Note: the PDK is modified. The flow below ran on IHP SG13G2 with a modified .lib file, in which the cells' delays, pin capacitances and power were randomly rescaled. The results are therefore not those of the original IHP SG13G2. The other PDK files (.lef, .gds, wire RC) are unchanged.

$ cat src/rtl/trd_pkg.sv
// Shared thread-control definitions for the 8-thread pipeline.
// Contents: thread count and field widths, the command encoding (trd_ctrl_e)
// shared by the execute and memory stages, the per-thread run state
// (trd_state_e), the default argument register, and the registered payloads
// of the start-PC redirect and the argument write.
package trd_pkg;

  localparam int unsigned NUM_TRD = 8;
  localparam int unsigned TRD_W   = 3;
  localparam int unsigned CTRL_W  = 3;
  localparam int unsigned PC_W    = 32;
  localparam int unsigned DATA_W  = 32;
  localparam int unsigned REG_W   = 5;

  localparam logic [REG_W-1:0] ARG_REG_DEF = 5'd1;

  typedef enum logic [CTRL_W-1:0] {
    TRD_CTRL_NONE  = 3'd0,
    TRD_CTRL_SPAWN = 3'd1,
    TRD_CTRL_KILL  = 3'd2,
    TRD_CTRL_EXIT  = 3'd3,
    TRD_CTRL_JOIN  = 3'd4
  } trd_ctrl_e;

  // WAIT is only ever entered when TRD_JOIN_EN is defined.
  typedef enum logic [1:0] {
    TRD_ST_IDLE = 2'd0,
    TRD_ST_RUN  = 2'd1,
    TRD_ST_WAIT = 2'd2
  } trd_state_e;

  typedef struct packed {
    logic [TRD_W-1:0] trd;
    logic [PC_W-1:0]  pc;
  } trd_start_t;

  typedef struct packed {
    logic [TRD_W-1:0]  trd;
    logic [DATA_W-1:0] data;
  } trd_arg_t;

endpackage

$ cat src/rtl/trd_rr_arb.sv
// Combinational round-robin pick for the fetch scheduler.
// Ports:
//   req_i   - one request bit per thread (thread is RUN)
//   last_i  - last granted thread ID
//   gnt_c_o - first requesting thread strictly after last_i, wrapping 7->0;
//             equals last_i when nothing requests
//   vld_c_o - some thread requests
module trd_rr_arb
  import trd_pkg::*;
(
  input  logic [NUM_TRD-1:0] req_i,
  input  logic [TRD_W-1:0]   last_i,
  output logic [TRD_W-1:0]   gnt_c_o,
  output logic               vld_c_o
);

  logic [TRD_W-1:0] idx;

  // Scan last+1 .. last+8; the final step wraps back onto last itself.
  always_comb begin
    gnt_c_o = last_i;
    vld_c_o = 1'b0;
    idx     = '0;
    for (int unsigned i = 1; i <= NUM_TRD; i++) begin
      idx = last_i + TRD_W'(i);
      if (!vld_c_o && req_i[idx]) begin
        gnt_c_o = idx;
        vld_c_o = 1'b1;
      end
    end
  end

endmodule

$ cat src/rtl/trd_mgr.sv
// Thread manager: per-thread run state, thread-control command handling
// (SPAWN/KILL/EXIT and optional JOIN), round-robin fetch selection, and the
// start-PC / argument-write side effects of a spawn.
// Build option: define TRD_JOIN_EN to add JOIN, the WAIT state and the
// per-thread wait targets; otherwise JOIN is reported as an illegal command.
// Ports:
//   clk, rst_n              - clock, asynchronous active-low reset
//   stall                   - freezes the scheduler pointer and its outputs
//   trd_mem, trd_ctrl_mem,
//   obj_trd_mem, new_pc_mem,
//   new_data_mem            - command from the memory stage
//   trd_sel_if, trd_vld_if  - thread to fetch and its valid
//   start_en/trd/pc         - start-PC load pulse for a spawned thread
//   arg_wr_en/trd/reg/data  - argument register write pulse
//   kill_en, kill_trd       - flush pulse for a killed/exited thread
//   cmd_err                 - illegal command pulse
//   halt                    - every thread IDLE
module trd_mgr
  import trd_pkg::*;
#(
  parameter int unsigned      NUM_TRD = 8,
  parameter logic [PC_W-1:0]  RST_PC  = 32'h0,
  parameter logic [REG_W-1:0] ARG_REG = 5'd1
) (
  input  logic              clk,
  input  logic              rst_n,
  input  logic              stall,
  input  logic [TRD_W-1:0]  trd_mem,
  input  logic [CTRL_W-1:0] trd_ctrl_mem,
  input  logic [TRD_W-1:0]  obj_trd_mem,
  input  logic [PC_W-1:0]   new_pc_mem,
  input  logic [DATA_W-1:0] new_data_mem,
  output logic [TRD_W-1:0]  trd_sel_if,
  output logic              trd_vld_if,
  output logic              start_en,
  output logic [TRD_W-1:0]  start_trd,
  output logic [PC_W-1:0]   start_pc,
  output logic              arg_wr_en,
  output logic [TRD_W-1:0]  arg_trd,
  output logic [REG_W-1:0]  arg_reg,
  output logic [DATA_W-1:0] arg_data,
  output logic              kill_en,
  output logic [TRD_W-1:0]  kill_trd,
  output logic              cmd_err,
  output logic              halt
);

  trd_state_e       st_q [NUM_TRD];
  trd_state_e       st_d [NUM_TRD];
`ifdef TRD_JOIN_EN
  logic [TRD_W-1:0] wait_tgt_q [NUM_TRD];
  logic [TRD_W-1:0] wait_tgt_d [NUM_TRD];
`endif

  logic             start_en_q, start_en_d;
  trd_start_t       start_q, start_d;
  logic             arg_en_q, arg_en_d;
  trd_arg_t         arg_q, arg_d;
  logic             kill_en_q, kill_en_d;
  logic [TRD_W-1:0] kill_trd_q, kill_trd_d;
  logic             err_q, err_d;
  logic             halt_q, halt_d;
  logic [TRD_W-1:0] sel_q, sel_d;
  logic             vld_q, vld_d;

  logic [NUM_TRD-1:0] req_c;
  logic [TRD_W-1:0]   gnt_c;
  logic               gnt_vld_c;

  // Command decode and thread state next-state.
  always_comb begin
    st_d       = st_q;
    start_en_d = 1'b0;
    arg_en_d   = 1'b0;
    kill_en_d  = 1'b0;
    err_d      = 1'b0;
    start_d    = start_q;
    arg_d      = arg_q;
    kill_trd_d = kill_trd_q;
`ifdef TRD_JOIN_EN
    wait_tgt_d = wait_tgt_q;
    // Release waiters whose target is already IDLE; a KILL below overrides.
    for (int unsigned i = 0; i < NUM_TRD; i++) begin
      if (st_q[i] == TRD_ST_WAIT && st_q[wait_tgt_q[i]] == TRD_ST_IDLE) begin
        st_d[i] = TRD_ST_RUN;
      end
    end
`endif

    case (trd_ctrl_mem)
      TRD_CTRL_NONE: ;
      TRD_CTRL_SPAWN: begin
        if (st_q[obj_trd_mem] == TRD_ST_IDLE) begin
          st_d[obj_trd_mem] = TRD_ST_RUN;
          start_en_d        = 1'b1;
          start_d.trd       = obj_trd_mem;
          start_d.pc        = new_pc_mem;
          arg_en_d          = 1'b1;
          arg_d.trd         = obj_trd_mem;
          arg_d.data        = new_data_mem;
        end else begin
          err_d = 1'b1;
        end
      end
      // Self-kill is an exit; killing an IDLE thread is a silent no-op.
      TRD_CTRL_KILL: begin
        if (obj_trd_mem == trd_mem || st_q[obj_trd_mem] != TRD_ST_IDLE) begin
          st_d[obj_trd_mem] = TRD_ST_IDLE;
          kill_en_d         = 1'b1;
          kill_trd_d        = obj_trd_mem;
        end
      end
      TRD_CTRL_EXIT: begin
        st_d[trd_mem] = TRD_ST_IDLE;
        kill_en_d     = 1'b1;
        kill_trd_d    = trd_mem;
      end
`ifdef TRD_JOIN_EN
      TRD_CTRL_JOIN: begin
        if (obj_trd_mem == trd_mem) begin
          err_d = 1'b1;
        end else if (st_q[obj_trd_mem] != TRD_ST_IDLE) begin
          st_d[trd_mem]       = TRD_ST_WAIT;
          wait_tgt_d[trd_mem] = obj_trd_mem;
        end
      end
`endif
      default: err_d = 1'b1;
    endcase
  end

  // Requests exclude threads leaving RUN this cycle and threads that only
  // enter RUN this cycle, so kills take effect at once and spawns next cycle.
  always_comb begin
    req_c  = '0;
    halt_d = 1'b1;
    for (int unsigned i = 0; i < NUM_TRD; i++) begin
      req_c[i] = (st_q[i] == TRD_ST_RUN) && (st_d[i] == TRD_ST_RUN);
      if (st_d[i] != TRD_ST_IDLE) begin
        halt_d = 1'b0;
      end
    end
  end

  trd_rr_arb u_arb (
    .req_i   (req_c),
    .last_i  (sel_q),
    .gnt_c_o (gnt_c),
    .vld_c_o (gnt_vld_c)
  );

  // Stall freezes only the scheduler; commands keep being processed.
  always_comb begin
    sel_d = stall ? sel_q : gnt_c;
    vld_d = stall ? vld_q : gnt_vld_c;
  end

  // State and output registers.
  always_ff @(posedge clk or negedge rst_n) begin
    if (!rst_n) begin
      for (int unsigned i = 0; i < NUM_TRD; i++) begin
        st_q[i] <= (i == 0) ? TRD_ST_RUN : TRD_ST_IDLE;
`ifdef TRD_JOIN_EN
        wait_tgt_q[i] <= '0;
`endif
      end
      start_en_q <= 1'b0;
      start_q    <= '{trd: '0, pc: RST_PC};
      arg_en_q   <= 1'b0;
      arg_q      <= '0;
      kill_en_q  <= 1'b0;
      kill_trd_q <= '0;
      err_q      <= 1'b0;
      halt_q     <= 1'b0;
      sel_q      <= '0;
      vld_q      <= 1'b1;
    end else begin
      st_q       <= st_d;
`ifdef TRD_JOIN_EN
      wait_tgt_q <= wait_tgt_d;
`endif
      start_en_q <= start_en_d;
      start_q    <= start_d;
      arg_en_q   <= arg_en_d;
      arg_q      <= arg_d;
      kill_en_q  <= kill_en_d;
      kill_trd_q <= kill_trd_d;
      err_q      <= err_d;
      halt_q     <= halt_d;
      sel_q      <= sel_d;
      vld_q      <= vld_d;
    end
  end

  assign trd_sel_if = sel_q;
  assign trd_vld_if = vld_q;
  assign start_en   = start_en_q;
  assign start_trd  = start_q.trd;
  assign start_pc   = start_q.pc;
  assign arg_wr_en  = arg_en_q;
  assign arg_trd    = arg_q.trd;
  assign arg_reg    = ARG_REG;
  assign arg_data   = arg_q.data;
  assign kill_en    = kill_en_q;
  assign kill_trd   = kill_trd_q;
  assign cmd_err    = err_q;
  assign halt       = halt_q;

endmodule

$ cat config.mk
export PLATFORM = ihp-sg13g2
export DESIGN_NAME = trd_mgr
export DESIGN_NICKNAME = d
export VERILOG_FILES = /design/src/rtl/trd_pkg.sv /design/src/rtl/trd_rr_arb.sv /design/src/rtl/trd_mgr.sv
export SDC_FILE = /design/constraint.sdc
export NUM_CORES = 1
export LEC_CHECK = 0
export BUFFER_PORTS_ARGS = -buffer_cell sg13g2_buf_2
export CAP_MARGIN = 5
export CORE_MARGIN = 20
export CORE_UTILIZATION = 50
export DETAILED_ROUTE_END_ITERATION = 8
export LIB_FILES = /design/modified/sg13g2_stdcell_typ_1p20V_25C.lib
export PLACE_DENSITY = 0.86
export RECOVER_POWER = 100
export SLEW_MARGIN = 20
export SYNTH_ARGS = -nofsm -noshare
export SYNTH_HDL_FRONTEND = slang
export SYNTH_SLANG_ARGS = --single-unit
$ cat constraint.sdc
create_clock -name clk -period 4.7 [get_ports clk]
set_clock_uncertainty 0.05 [all_clocks]
set_input_delay 0.705 -clock clk [delete_from_list [all_inputs] [get_ports clk]]
set_output_delay 0.705 -clock clk [all_outputs]
set_load 0.01 [all_outputs]
$ cat ihp-sg13g2_excerpts/config.mk
# From ihp-sg13g2/config.mk (excerpt)
# A value set with ?= is a default, which the design's own settings replace.
export DONT_USE_CELLS += \
sg13g2_lgcp_1 \
sg13g2_sighold \
sg13g2_slgcp_1 \
sg13g2_dfrbp_2
export CORE_MARGIN ?= 17.5
export PLACE_DENSITY ?= 0.65
export MIN_ROUTING_LAYER    ?= Metal2
export MAX_ROUTING_LAYER    ?= Metal5
$ cat ihp-sg13g2_excerpts/tech.lef
# From ihp-sg13g2/lef/sg13g2_tech.lef (excerpt)
LAYER Metal1
  TYPE ROUTING ;
  DIRECTION HORIZONTAL ;
  PITCH 0.42 ;
  WIDTH 0.16 ;
END Metal1
LAYER Metal2
  TYPE ROUTING ;
  DIRECTION VERTICAL ;
  PITCH 0.48 ;
  WIDTH 0.20 ;
END Metal2
LAYER Metal3
  TYPE ROUTING ;
  DIRECTION HORIZONTAL ;
  PITCH 0.42 ;
  WIDTH 0.20 ;
END Metal3
LAYER Metal4
  TYPE ROUTING ;
  DIRECTION VERTICAL ;
  PITCH 0.48 ;
  WIDTH 0.20 ;
END Metal4
LAYER Metal5
  TYPE ROUTING ;
  DIRECTION HORIZONTAL ;
  PITCH 0.42 ;
  WIDTH 0.20 ;
END Metal5
# From ihp-sg13g2/lef/sg13g2_stdcell.lef (excerpt)
SITE CoreSite
  CLASS CORE ;
  SIZE 0.48 BY 3.78 ;
END CoreSite
$ cat ihp-sg13g2_excerpts/setRC.tcl
# From ihp-sg13g2/setRC.tcl (excerpt)
# Resistance in kohm and capacitance in pF, per um of wire. Final timing uses extracted values instead.
set_layer_rc -layer Metal2 -resistance 2.53519E-03 -capacitance 1.69121E-04
set_layer_rc -layer Metal3 -resistance 1.54329E-03 -capacitance 1.82832E-04
set_layer_rc -layer Metal4 -resistance 6.31424E-04 -capacitance 1.66454E-04
set_layer_rc -layer Metal5 -resistance 6.84051E-04 -capacitance 8.57431E-05
set_wire_rc -signal -resistance 2.07259E-03 -capacitance 1.73072E-04
set_wire_rc -clock -resistance 2.48603E-03 -capacitance 1.44812E-04
$ cat ihp-sg13g2_excerpts/modified/cells.lib
/* modified .lib: these are not the original PDK's values */
/* Excerpt of the modified library that the flow read. It holds, for a selection of cell families,
   the type with the most total area after synthesis. Some cells of the worst setup path after
   synthesis are included. Delay tables are given for some arcs of that path, cut to the rows and
   columns near its slews and loads. Where several tables fit an arc's edges, the slowest sets its
   delay; tables that set no delay on this path are left out. The other tables are samples, cut to
   their first index points. Other cells, attributes and tables are omitted. */
/* /design/modified/sg13g2_stdcell_typ_1p20V_25C.lib (modified) */
library (sg13g2_stdcell_typ_1p20V_25C) {
  delay_model : table_lookup;
  capacitive_load_unit (1,pf);
  leakage_power_unit : "1pW";
  time_unit : "1ns";
  voltage_unit : "1V";
  nom_voltage : 1.2;
  power_lut_template (POWER_7x7ds1) {
    variable_1 : input_transition_time;
    variable_2 : total_output_net_capacitance;
  }
  lu_table_template (TIMING_DELAY_7x7ds1) {
    variable_1 : input_net_transition;
    variable_2 : total_output_net_capacitance;
  }
  power_lut_template (passive_POWER_7x1ds1) {
    variable_1 : input_transition_time;
  }
  cell (sg13g2_a221oi_1) {
    area : 14.5152;
    pin (Y) {
      direction : "output";
      function : "!((A1*A2)+(B1*B2)+C1)";
      max_capacitance : 0.3;
      timing () {
        related_pin : "C1";
        timing_sense : negative_unate;
        timing_type : combinational;
        when : "(!A1 * !A2 * B1 * !B2)";
        cell_rise (TIMING_DELAY_7x7ds1) {
          index_1 ("0.0966, 0.174, 0.3294");
          index_2 ("0.001, 0.0234");
          values ( \
            "0.135635, 0.395474", \
            "0.166124, 0.444215", \
            "0.208541, 0.537695" \
          );
        }
      }
    }
    pin (A1) {
      direction : "input";
      capacitance : 0.0024919;
      rise_capacitance : 0.00247065;
      fall_capacitance : 0.00251315;
    }
    pin (A2) {
      direction : "input";
      capacitance : 0.00252207;
      rise_capacitance : 0.00256264;
      fall_capacitance : 0.00248152;
    }
    pin (B1) {
      direction : "input";
      capacitance : 0.00245661;
      rise_capacitance : 0.00244962;
      fall_capacitance : 0.00246359;
    }
    pin (B2) {
      direction : "input";
      capacitance : 0.0025373;
      rise_capacitance : 0.00259161;
      fall_capacitance : 0.00248299;
    }
    pin (C1) {
      direction : "input";
      capacitance : 0.00239896;
      rise_capacitance : 0.00246403;
      fall_capacitance : 0.00233388;
    }
  }
  cell (sg13g2_a22oi_1) {
    area : 10.8486;
    cell_leakage_power : 288.839;
    pin (Y) {
      direction : "output";
      function : "!((A1*A2)+(B1*B2))";
      max_capacitance : 0.3;
    }
    pin (A1) {
      direction : "input";
      capacitance : 0.00260703;
      rise_capacitance : 0.00258768;
      fall_capacitance : 0.00262639;
    }
    pin (A2) {
      direction : "input";
      capacitance : 0.00260038;
      rise_capacitance : 0.00264353;
      fall_capacitance : 0.00255724;
    }
    pin (B1) {
      direction : "input";
      capacitance : 0.00255181;
      rise_capacitance : 0.00266704;
      fall_capacitance : 0.00243659;
    }
    pin (B2) {
      direction : "input";
      capacitance : 0.00253293;
      rise_capacitance : 0.00258618;
      fall_capacitance : 0.00247968;
    }
  }
  cell (sg13g2_and2_1) {
    area : 9.072;
    cell_leakage_power : 242.194;
    pin (X) {
      direction : "output";
      function : "(A*B)";
      max_capacitance : 0.3;
    }
    pin (A) {
      direction : "input";
      capacitance : 0.0020849;
      rise_capacitance : 0.00208638;
      fall_capacitance : 0.00208341;
    }
    pin (B) {
      direction : "input";
      capacitance : 0.00207962;
      rise_capacitance : 0.00212339;
      fall_capacitance : 0.00203585;
    }
  }
  cell (sg13g2_and3_1) {
    area : 12.7008;
    pin (X) {
      direction : "output";
      function : "(A*B*C)";
      max_capacitance : 0.3;
      timing () {
        related_pin : "B";
        timing_sense : positive_unate;
        timing_type : combinational;
        cell_rise (TIMING_DELAY_7x7ds1) {
          index_1 ("0.0186, 0.0966, 0.174");
          index_2 ("0.001, 0.0234, 0.039");
          values ( \
            "0.100096, 0.176318, 0.220864", \
            "0.131079, 0.208029, 0.252612", \
            "0.154082, 0.232713, 0.277396" \
          );
        }
      }
    }
    pin (A) {
      direction : "input";
      capacitance : 0.00207929;
      rise_capacitance : 0.00207345;
      fall_capacitance : 0.00208512;
    }
    pin (B) {
      direction : "input";
      capacitance : 0.00206182;
      rise_capacitance : 0.00209635;
      fall_capacitance : 0.00202728;
    }
    pin (C) {
      direction : "input";
      capacitance : 0.00206843;
      rise_capacitance : 0.00211282;
      fall_capacitance : 0.00202405;
    }
  }
  cell (sg13g2_buf_1) {
    area : 7.2576;
    cell_leakage_power : 141.206;
    pin (X) {
      direction : "output";
      function : "A";
      max_capacitance : 0.3;
      timing () {
        related_pin : "A";
        timing_sense : positive_unate;
        timing_type : combinational;
        cell_rise (TIMING_DELAY_7x7ds1) {
          index_1 ("0.0186, 0.0966, 0.174, 0.3294");
          index_2 ("0.001, 0.0234, 0.039");
          values ( \
            "0.0601381, 0.139531, 0.192258", \
            "0.100399, 0.180566, 0.233379", \
            "0.125583, 0.206643, 0.259355", \
            "0.160819, 0.245272, 0.297885" \
          );
        }
      }
    }
    pin (A) {
      direction : "input";
      capacitance : 0.00178808;
      rise_capacitance : 0.00181126;
      fall_capacitance : 0.0017649;
    }
  }
  cell (sg13g2_dfrbpq_1) {
    area : 48.9888;
    cell_leakage_power : 842.351;
    pin (Q) {
      direction : "output";
      function : "IQ";
      max_capacitance : 0.3;
      timing () {
        related_pin : "CLK";
        timing_sense : non_unate;
        timing_type : rising_edge;
        cell_rise (TIMING_DELAY_7x7ds1) {
          index_1 ("0.0186, 0.0966");
          index_2 ("0.001, 0.0234");
          values ( \
            "0.225089, 0.319041", \
            "0.279192, 0.373971" \
          );
        }
      }
    }
    pin (CLK) {
      direction : "input";
      capacitance : 0.00240962;
      rise_capacitance : 0.00258333;
      fall_capacitance : 0.00220696;
      internal_power () {
        rise_power (passive_POWER_7x1ds1) {
          index_1 ("0.0186, 0.0966, 0.174");
          values ( \
            "0.0102735, 0.00991427, 0.00993882" \
          );
        }
      }
    }
    pin (D) {
      direction : "input";
      capacitance : 0.00123507;
      rise_capacitance : 0.00122629;
      fall_capacitance : 0.00124386;
    }
    pin (RESET_B) {
      direction : "input";
      capacitance : 0.00442539;
      rise_capacitance : 0.00443403;
      fall_capacitance : 0.00441819;
    }
    ff (IQ,IQN) {
      clear : "RESET_B'";
      clocked_on : "CLK";
      next_state : "D";
    }
  }
  cell (sg13g2_inv_1) {
    area : 5.4432;
    cell_leakage_power : 129.157;
    pin (Y) {
      direction : "output";
      function : "!(A)";
      max_capacitance : 0.3;
      timing () {
        related_pin : "A";
        timing_sense : negative_unate;
        timing_type : combinational;
        cell_rise (TIMING_DELAY_7x7ds1) {
          index_1 ("0.0186, 0.0966, 0.174");
          index_2 ("0.001, 0.0234, 0.039");
          values ( \
            "0.0316696, 0.130741, 0.197331", \
            "0.0613434, 0.196164, 0.265407", \
            "0.0761673, 0.247986, 0.325305" \
          );
        }
      }
    }
    pin (A) {
      direction : "input";
      capacitance : 0.00200722;
      rise_capacitance : 0.00204344;
      fall_capacitance : 0.001971;
    }
  }
  cell (sg13g2_mux2_1) {
    area : 18.144;
    cell_leakage_power : 588.75;
    pin (X) {
      direction : "output";
      function : "(!S*A0)+(S*A1)";
      max_capacitance : 0.3;
      timing () {
        related_pin : "A0";
        timing_sense : positive_unate;
        timing_type : combinational;
        cell_rise (TIMING_DELAY_7x7ds1) {
          index_1 ("0.0186, 0.0966, 0.174");
          index_2 ("0.001, 0.0234, 0.039");
          values ( \
            "0.0653205, 0.123709, 0.160411", \
            "0.0946831, 0.153347, 0.190128", \
            "0.114664, 0.174066, 0.210966" \
          );
        }
      }
      internal_power () {
        related_pin : "S";
        rise_power (POWER_7x7ds1) {
          index_1 ("0.0186, 0.0966, 0.174");
          index_2 ("0.001, 0.0234");
          values ( \
            "0.00753372, 0.00784962", \
            "0.00745791, 0.00775779", \
            "0.00743201, 0.00767313" \
          );
        }
      }
    }
    pin (A0) {
      direction : "input";
      capacitance : 0.00205761;
      rise_capacitance : 0.00208903;
      fall_capacitance : 0.00202618;
    }
    pin (A1) {
      direction : "input";
      capacitance : 0.00213461;
      rise_capacitance : 0.00216591;
      fall_capacitance : 0.00210332;
    }
    pin (S) {
      direction : "input";
      capacitance : 0.00373723;
      rise_capacitance : 0.00377148;
      fall_capacitance : 0.00370298;
    }
  }
  cell (sg13g2_nand2b_1) {
    area : 9.072;
    cell_leakage_power : 281.673;
    pin (Y) {
      direction : "output";
      function : "!(!A_N*B)";
      max_capacitance : 0.3;
    }
    pin (A_N) {
      direction : "input";
      capacitance : 0.00172648;
      rise_capacitance : 0.00174952;
      fall_capacitance : 0.00170344;
    }
    pin (B) {
      direction : "input";
      capacitance : 0.00232953;
      rise_capacitance : 0.00242066;
      fall_capacitance : 0.00223842;
    }
  }
  cell (sg13g2_nand3b_1) {
    area : 12.7008;
    pin (Y) {
      direction : "output";
      function : "!(!A_N*B*C)";
      max_capacitance : 0.3;
      timing () {
        related_pin : "C";
        timing_sense : negative_unate;
        timing_type : combinational;
        cell_fall (TIMING_DELAY_7x7ds1) {
          index_1 ("0.0186, 0.0966");
          index_2 ("0.001, 0.0234");
          values ( \
            "0.0505971, 0.164901", \
            "0.0715862, 0.190639" \
          );
        }
      }
    }
    pin (A_N) {
      direction : "input";
      capacitance : 0.00171137;
      rise_capacitance : 0.00173444;
      fall_capacitance : 0.00168829;
    }
    pin (B) {
      direction : "input";
      capacitance : 0.00228928;
      rise_capacitance : 0.00237067;
      fall_capacitance : 0.00220788;
    }
    pin (C) {
      direction : "input";
      capacitance : 0.00230218;
      rise_capacitance : 0.00239559;
      fall_capacitance : 0.00220877;
    }
  }
  cell (sg13g2_nor2_1) {
    area : 7.2576;
    pin (Y) {
      direction : "output";
      function : "!(A+B)";
      max_capacitance : 0.3;
      timing () {
        related_pin : "A";
        timing_sense : negative_unate;
        timing_type : combinational;
        cell_fall (TIMING_DELAY_7x7ds1) {
          index_1 ("0.0186, 0.0966");
          index_2 ("0.001, 0.0234, 0.039");
          values ( \
            "0.020872, 0.0636274, 0.0923433", \
            "0.0426925, 0.102295, 0.133152" \
          );
        }
      }
    }
    pin (A) {
      direction : "input";
      capacitance : 0.00218929;
      rise_capacitance : 0.00216877;
      fall_capacitance : 0.00220981;
    }
    pin (B) {
      direction : "input";
      capacitance : 0.00210172;
      rise_capacitance : 0.00215479;
      fall_capacitance : 0.00204864;
    }
  }
  cell (sg13g2_nor3_1) {
    area : 9.072;
    cell_leakage_power : 146.43;
    pin (Y) {
      direction : "output";
      function : "!(A+B+C)";
      max_capacitance : 0.3;
      internal_power () {
        related_pin : "C";
        rise_power (POWER_7x7ds1) {
          index_1 ("0.0186, 0.0966");
          index_2 ("0.001, 0.0234");
          values ( \
            "0.002871, 0.00318681", \
            "0.00274053, 0.00297946" \
          );
        }
      }
    }
    pin (A) {
      direction : "input";
      capacitance : 0.00216791;
      rise_capacitance : 0.00213849;
      fall_capacitance : 0.00219731;
    }
    pin (B) {
      direction : "input";
      capacitance : 0.00217603;
      rise_capacitance : 0.00216911;
      fall_capacitance : 0.00218295;
    }
    pin (C) {
      direction : "input";
      capacitance : 0.00208711;
      rise_capacitance : 0.00214285;
      fall_capacitance : 0.00203136;
    }
  }
  cell (sg13g2_o21ai_1) {
    area : 9.072;
    cell_leakage_power : 167.165;
    pin (Y) {
      direction : "output";
      function : "!((A1+A2)*B1)";
      max_capacitance : 0.3;
      timing () {
        related_pin : "A1";
        timing_sense : negative_unate;
        timing_type : combinational;
        cell_rise (TIMING_DELAY_7x7ds1) {
          index_1 ("0.0186, 0.0966, 0.174");
          index_2 ("0.001, 0.0234, 0.039");
          values ( \
            "0.0868939, 0.290715, 0.430279", \
            "0.123953, 0.332842, 0.472774", \
            "0.148049, 0.368895, 0.509339" \
          );
        }
      }
    }
    pin (A1) {
      direction : "input";
      capacitance : 0.00337155;
      rise_capacitance : 0.00346418;
      fall_capacitance : 0.00327892;
    }
    pin (A2) {
      direction : "input";
      capacitance : 0.0033406;
      rise_capacitance : 0.00352754;
      fall_capacitance : 0.00315366;
    }
    pin (B1) {
      direction : "input";
      capacitance : 0.00320963;
      rise_capacitance : 0.00329962;
      fall_capacitance : 0.00311964;
    }
  }
  cell (sg13g2_or2_1) {
    area : 9.072;
    cell_leakage_power : 196.47;
    pin (X) {
      direction : "output";
      function : "(A+B)";
      max_capacitance : 0.3;
      timing () {
        related_pin : "B";
        timing_sense : positive_unate;
        timing_type : combinational;
        cell_rise (TIMING_DELAY_7x7ds1) {
          index_1 ("0.0186, 0.0966, 0.174");
          index_2 ("0.001, 0.0234");
          values ( \
            "0.0746327, 0.168477", \
            "0.123501, 0.218342", \
            "0.154144, 0.25019" \
          );
        }
      }
    }
    pin (A) {
      direction : "input";
      capacitance : 0.00185156;
      rise_capacitance : 0.00184448;
      fall_capacitance : 0.00185864;
    }
    pin (B) {
      direction : "input";
      capacitance : 0.00172284;
      rise_capacitance : 0.00176172;
      fall_capacitance : 0.00168395;
    }
  }
  cell (sg13g2_tiehi) {
    area : 7.2576;
    cell_leakage_power : 94.6477;
    pin (L_HI) {
      direction : "output";
      function : "1";
    }
  }
  cell (sg13g2_xor2_1) {
    area : 14.5152;
    cell_leakage_power : 256.896;
    pin (X) {
      direction : "output";
      function : "(A^B)";
      max_capacitance : 0.3;
      timing () {
        related_pin : "A";
        timing_sense : non_unate;
        timing_type : combinational;
        cell_rise (TIMING_DELAY_7x7ds1) {
          index_1 ("0.0186, 0.0966, 0.174");
          index_2 ("0.001, 0.0234");
          values ( \
            "0.0810422, 0.26312", \
            "0.120529, 0.308798", \
            "0.144693, 0.347249" \
          );
        }
      }
    }
    pin (A) {
      direction : "input";
      capacitance : 0.00459622;
      rise_capacitance : 0.00465092;
      fall_capacitance : 0.0045415;
    }
    pin (B) {
      direction : "input";
      capacitance : 0.00410849;
      rise_capacitance : 0.00417342;
      fall_capacitance : 0.00404356;
    }
  }
}
(results with the modified .lib)
==> Use of the excerpt's cells after synthesis <==
{ "synth_cells_by_type": {"columns": ["cell_type", "count", "area_um2"], "rows": [
  ["dfrbpq_1", 94, 4604.9],
  ["mux2_1", 74, 1342.7],
  ["nor3_1", 27, 244.9],
  ["nor2_1", 33, 239.5],
  ["buf_1", 31, 225.0],
  ["o21ai_1", 24, 217.7],
  ["a22oi_1", 18, 195.3],
  ["nand2b_1", 17, 154.2],
  ["inv_1", 14, 76.2],
  ["a221oi_1", 5, 72.6],
  ["and2_1", 8, 72.6],
  ["or2_1", 8, 72.6],
  ["xor2_1", 3, 43.5],
  ["and3_1", 3, 38.1],
  ["nand3b_1", 3, 38.1],
  ["tiehi", 1, 7.3],
  ["types not in the excerpt (20)", 117, 1400.7],
  ["all cells", 480, 9045.9]
]} }

==> Slew, load and delay along the worst setup path after synthesis <==
OpenSTA, ideal clock, no wires.
{ "synth_launch": {"kind": "input -> register", "port_arrival_ns": 0.7050} }
{ "synth_path_arcs": {"columns": ["cell_type", "arc", "edge_in_out", "input_transition_ns", "fanout", "output_load_pF", "arc_delay_ns", "t_out_ns"], "rows": [
  ["buf_16", "A->X", "rise->rise", 0.0000, 9, 0.0206, 0.0616, 0.7666],
  ["nand3b_1", "C->Y", "rise->fall", 0.0222, 3, 0.0110, 0.1028, 0.8693],
  ["buf_8", "A->X", "fall->fall", 0.0978, 10, 0.0370, 0.1373, 1.0067],
  ["nor3_2", "B->Y", "fall->rise", 0.0385, 3, 0.0065, 0.0793, 1.0859],
  ["nor2_1", "A->Y", "rise->fall", 0.0677, 4, 0.0088, 0.0532, 1.1391],
  ["a221oi_1", "A1->Y", "fall->rise", 0.0474, 1, 0.0026, 0.1999, 1.3390],
  ["a22oi_1", "A1->Y", "rise->fall", 0.1566, 1, 0.0023, 0.1504, 1.4894],
  ["a221oi_1", "C1->Y", "fall->rise", 0.0983, 1, 0.0018, 0.1457, 1.6352],
  ["buf_1", "A->X", "rise->rise", 0.1445, 5, 0.0113, 0.1532, 1.7883],
  ["and3_1", "B->X", "rise->rise", 0.0715, 1, 0.0018, 0.1239, 1.9122],
  ["buf_1", "A->X", "rise->rise", 0.0292, 4, 0.0098, 0.0970, 2.0092],
  ["or2_1", "B->X", "rise->rise", 0.0607, 2, 0.0048, 0.1170, 2.1262],
  ["a22oi_1", "A2->Y", "rise->fall", 0.0489, 1, 0.0020, 0.0982, 2.2244],
  ["and3_1", "C->X", "fall->fall", 0.0793, 1, 0.0012, 0.1007, 2.3251]
]} }
{ "synth_path_end": {"arrival_time_ns": 2.3251, "required_ns": 4.4810, "setup_slack_ns": 2.1560} }

(results with the modified .lib)
==> flow_metrics.py <==
metrics = {
    "timing": {
        "fin_crit_ns": 2.98,
        "drv_slew": 0,
        "setup_tns_ns": 0,
        "relSlewSlack_pct": 81.4,
        "setup_violations": 0,
        "tightestPinTransition_ns": 0.467,
        "rsz0062_at_grt": "no",
        "fanout_violations": 1,
        "finalCritPeriodShare_pct": 63.3,
        "finalHoldViolCount": 0,
        "max_freq_ghz": 0.336,
    },
    "routing": {
        "avgRoutedWirePerCell_microns": 31.8,
        "ant_nets": 0,
        "route.top_layer_used": "Metal5",
        "via_per_inst": 6.64,
        "metal4WireLength_microns": 930,
        "metal3_length_mm": 9.58,
        "dr.pass1.iters": 5,
        "drt-initial-drc-count": 264,
        "wl_metal2_mm": 10.4,
        "routed-via-count": 4372,
        "drc": 0,
        "finalWirelength_mm": 20.9,
    },
    "floorplan": {
        "io_pins": 163,
        "fp.dieH_microns": 175,
        "start_util_pct": 52.6,
        "num_tap_cells": 0,
        "fp.dieW_microns": 175,
        "row_count": 34,
        "die-area_sq_um": 30500,
        "core_area_sq_um": 17200,
    },
    "grt": {
        "overflow": 0,
        "grt_max_degree": 17,
        "track_usage_pct": 9.05,
        "grt_pass1_vias": 4313,
        "grt_pass1_wl_mm": 31.7,
        "grt_antenna_before_repair": 0,
    },
    "worst_setup_path": {
        "start_kind": "input port",
        "worstPathMaxFanout": 8,
        "setup.worst_path.end_class": "flop",
        "cp.required_ns": 4.87,
        "path_class": "input port to flop",
        "arrival_ns": 3.14,
        "regToRegStartpoint": "trd_sel_if[0]",
        "crit_start": "trd_ctrl_mem[2]",
    },
    "synth": {
        "syn_avg_cell_area_sq_um": 18.8,
        "syn_inst": 480,
        "ys_ff_latch": 94,
        "yosysSeqAreaShare_pct": 50.9,
        "synth_warnings": 1,
        "netlist-cell-type-count": 36,
        "netlist_area_sq_um": 9050,
    },
    "layout": {
        "fillerInstances": 909,
        "area_delta_synth_final_pct": 17.3,
        "fin_cells": 658,
        "final_nets": 734,
        "layout-drive-gt1-share_pct": 15.0,
        "insertedDiodeCount": 0,
    },
    "clock_network": {
        "clkSinkCount": 94,
        "post-cts-setup-buffers": 0,
        "root_buffer": "buf_4",
        "clk_pin_slew_ns": 0.04,
        "htree_levels": 4,
        "cts-resized-gates": 0,
        "numCtsBuffers": 17,
        "clk_latency_ns": 0.37,
        "cts_buffer_depth": 2,
        "postCtsHoldBufs": 0,
        "tritoncts": "built",
    },
    "placement": {
        "globalplace.congestion": 0.591,
        "io_buffer_count": 157,
        "hpwl_mm": 17.3,
        "dp_cells": 639,
    },
    "pwr": {
        "ir_drop_mv": 2.37,
        "cellPowerDensity_nw_per_um2": 224,
        "total_power_mw": 2.38,
        "total_leakage_power_nw": 778,
    },
    "status": {
        "status": "finished, violations left",
        "violations": "max-fanout violations",
    },
    "run": {
        "maxCapViolCount": 0,
    },
    "min_path": {
        "hp-start": "start_pc[26]",
        "hp-class": "flop to flop",
    },
}
## synthesized netlist by cell type
cell       n  area, sq um
or3_1      1         12.7
buf_8      1         23.6
tiehi      1         7.26
xnor2_1    1         14.5
mux2_1    74         1340
nand2_1   17          123
inv_1     14         76.2
dfrbpq_1  94         4600
nor4_1    12          131
nand3_1    7         63.5
nand4_1    5         54.4
nor4_2     4         87.1
nor3_1    27          245
tielo      1         7.26
a221oi_1   5         72.6
buf_16     1         45.4
mux4_1     4          152
buf_4      3         43.5
a21o_1     7         88.9
nand2b_1  17          154
or4_1      5         72.6
buf_1     31          225
nor3_2     6         98.0
and2_1     8         72.6
nor2_1    33          240
buf_2     10         90.7
inv_2      2         14.5
a22oi_1   18          195
nand3b_1   3         38.1
and3_1     3         38.1
a21oi_1   19          172
xor2_1     3         43.5
o21ai_1   24          218
or2_1      8         72.6
nor2b_1   10         90.7
or3_2      1         14.5
## metrics by stage
step | util (%) | hold slack [ns] | worst slack [ns] | cell area [sq um]
finish | 61.7 | 0.340 | 1.72 | 10600
global route | 61.7 | 0.346 | 1.47 | 10600
CTS | 62.8 | 0.346 | 1.89 | 10800
detailed placement | 60.4 | 0.326 | 1.49 | 10400
global placement | 60.4 | 0.319 | 1.66 | 10400
floorplan | - | 0.306 | 2.16 | 9070
## cell type report
class	count	area (sq um)	share of cell area, %
flip-flops and latches	94	4600	43.4
multi-input cells	322	3860	36.4
repair buffers	202	1600	15.0
clock buffers	19	421	3.97
inverters	16	90.7	0.855
tie cells	5	36.3	0.342
## routing by layer
metal	vias to the layer above	GRT usage, %
Metal5	-	0
Metal4	3	0.0885
Metal3	175	14.6
Metal2	2055	22.4
Metal1	2139	-
## layout by cell type (no fill, tap or decap), types with 8 or more instances in the layout
cell type,Yosys,routed
o21ai_1,24,24
inv_1,14,14
buf_2,10,72
nand2_1,17,17
nor4_1,12,14
mux2_1,74,74
nand2b_1,17,17
nor2_1,33,33
or2_1,8,8
and2_1,8,8
buf_1,31,130
buf_8,1,16
dfrbpq_1,94,94
a21oi_1,19,19
nor3_1,27,30
a22oi_1,18,18
nor2b_1,10,10
## logic make-up (layout without fill, tap and decap cells)
group | count (synthesis) | in the layout | synth area share [%]
other | 2 | 5 | 0.160
DFF | 94 | 94 | 50.9
and+or+nand+nor | 167 | 167 | 17.8
AOI/OAI and AO/OA | 73 | 73 | 8.26
muxes | 78 | 78 | 16.5
xor gates and xnor gates | 4 | 4 | 0.642
buffers and inverters | 62 | 237 | 5.74
## final timing paths
path,to,slack [ns],cells after the start
max in group asynchronous,st_q[13],3.00,4
hold / removal,start_pc[26],0.34,1
min in group asynchronous,start_pc[29],0.65,1
hold reg to reg,start_pc[26],0.34,1
setup / recovery,trd_sel_if[1],1.72,12
setup reg to reg,trd_sel_if[1],1.90,12
## where the power goes
| part | internal (mW) | total [mW] | switching (mW) |
|---|---|---|---|
| clock network | 0.204 | 0.366 | 0.162 |
| registers | 1.25 | 1.32 | 0.0675 |
| logic | 0.276 | 0.694 | 0.418 |
| total | 1.73 | 2.38 | 0.647 |
## worst max-delay path: stages
cell and delay [ns]:
buf_1 0.09, nand3b_1 0.18, buf_1 0.22, nor3_1 0.18, nor2_1 0.09, a221oi_1 0.34, a22oi_1 0.21, a221oi_1 0.35
a21oi_1 0.22, a221oi_1 0.32, o21ai_1 0.13, and3_1 0.10
## sequential cells by signal, summed over array words and instances, names as in the netlist
signal      cells
arg_data       32
start_pc       32
st_q           16
arg_trd         3
kill_trd        3
trd_sel_if      3
arg_wr_en       1
cmd_err         1
halt            1
kill_en         1
trd_vld_if      1
No activity file was read; power rests on OpenSTA's default activity.
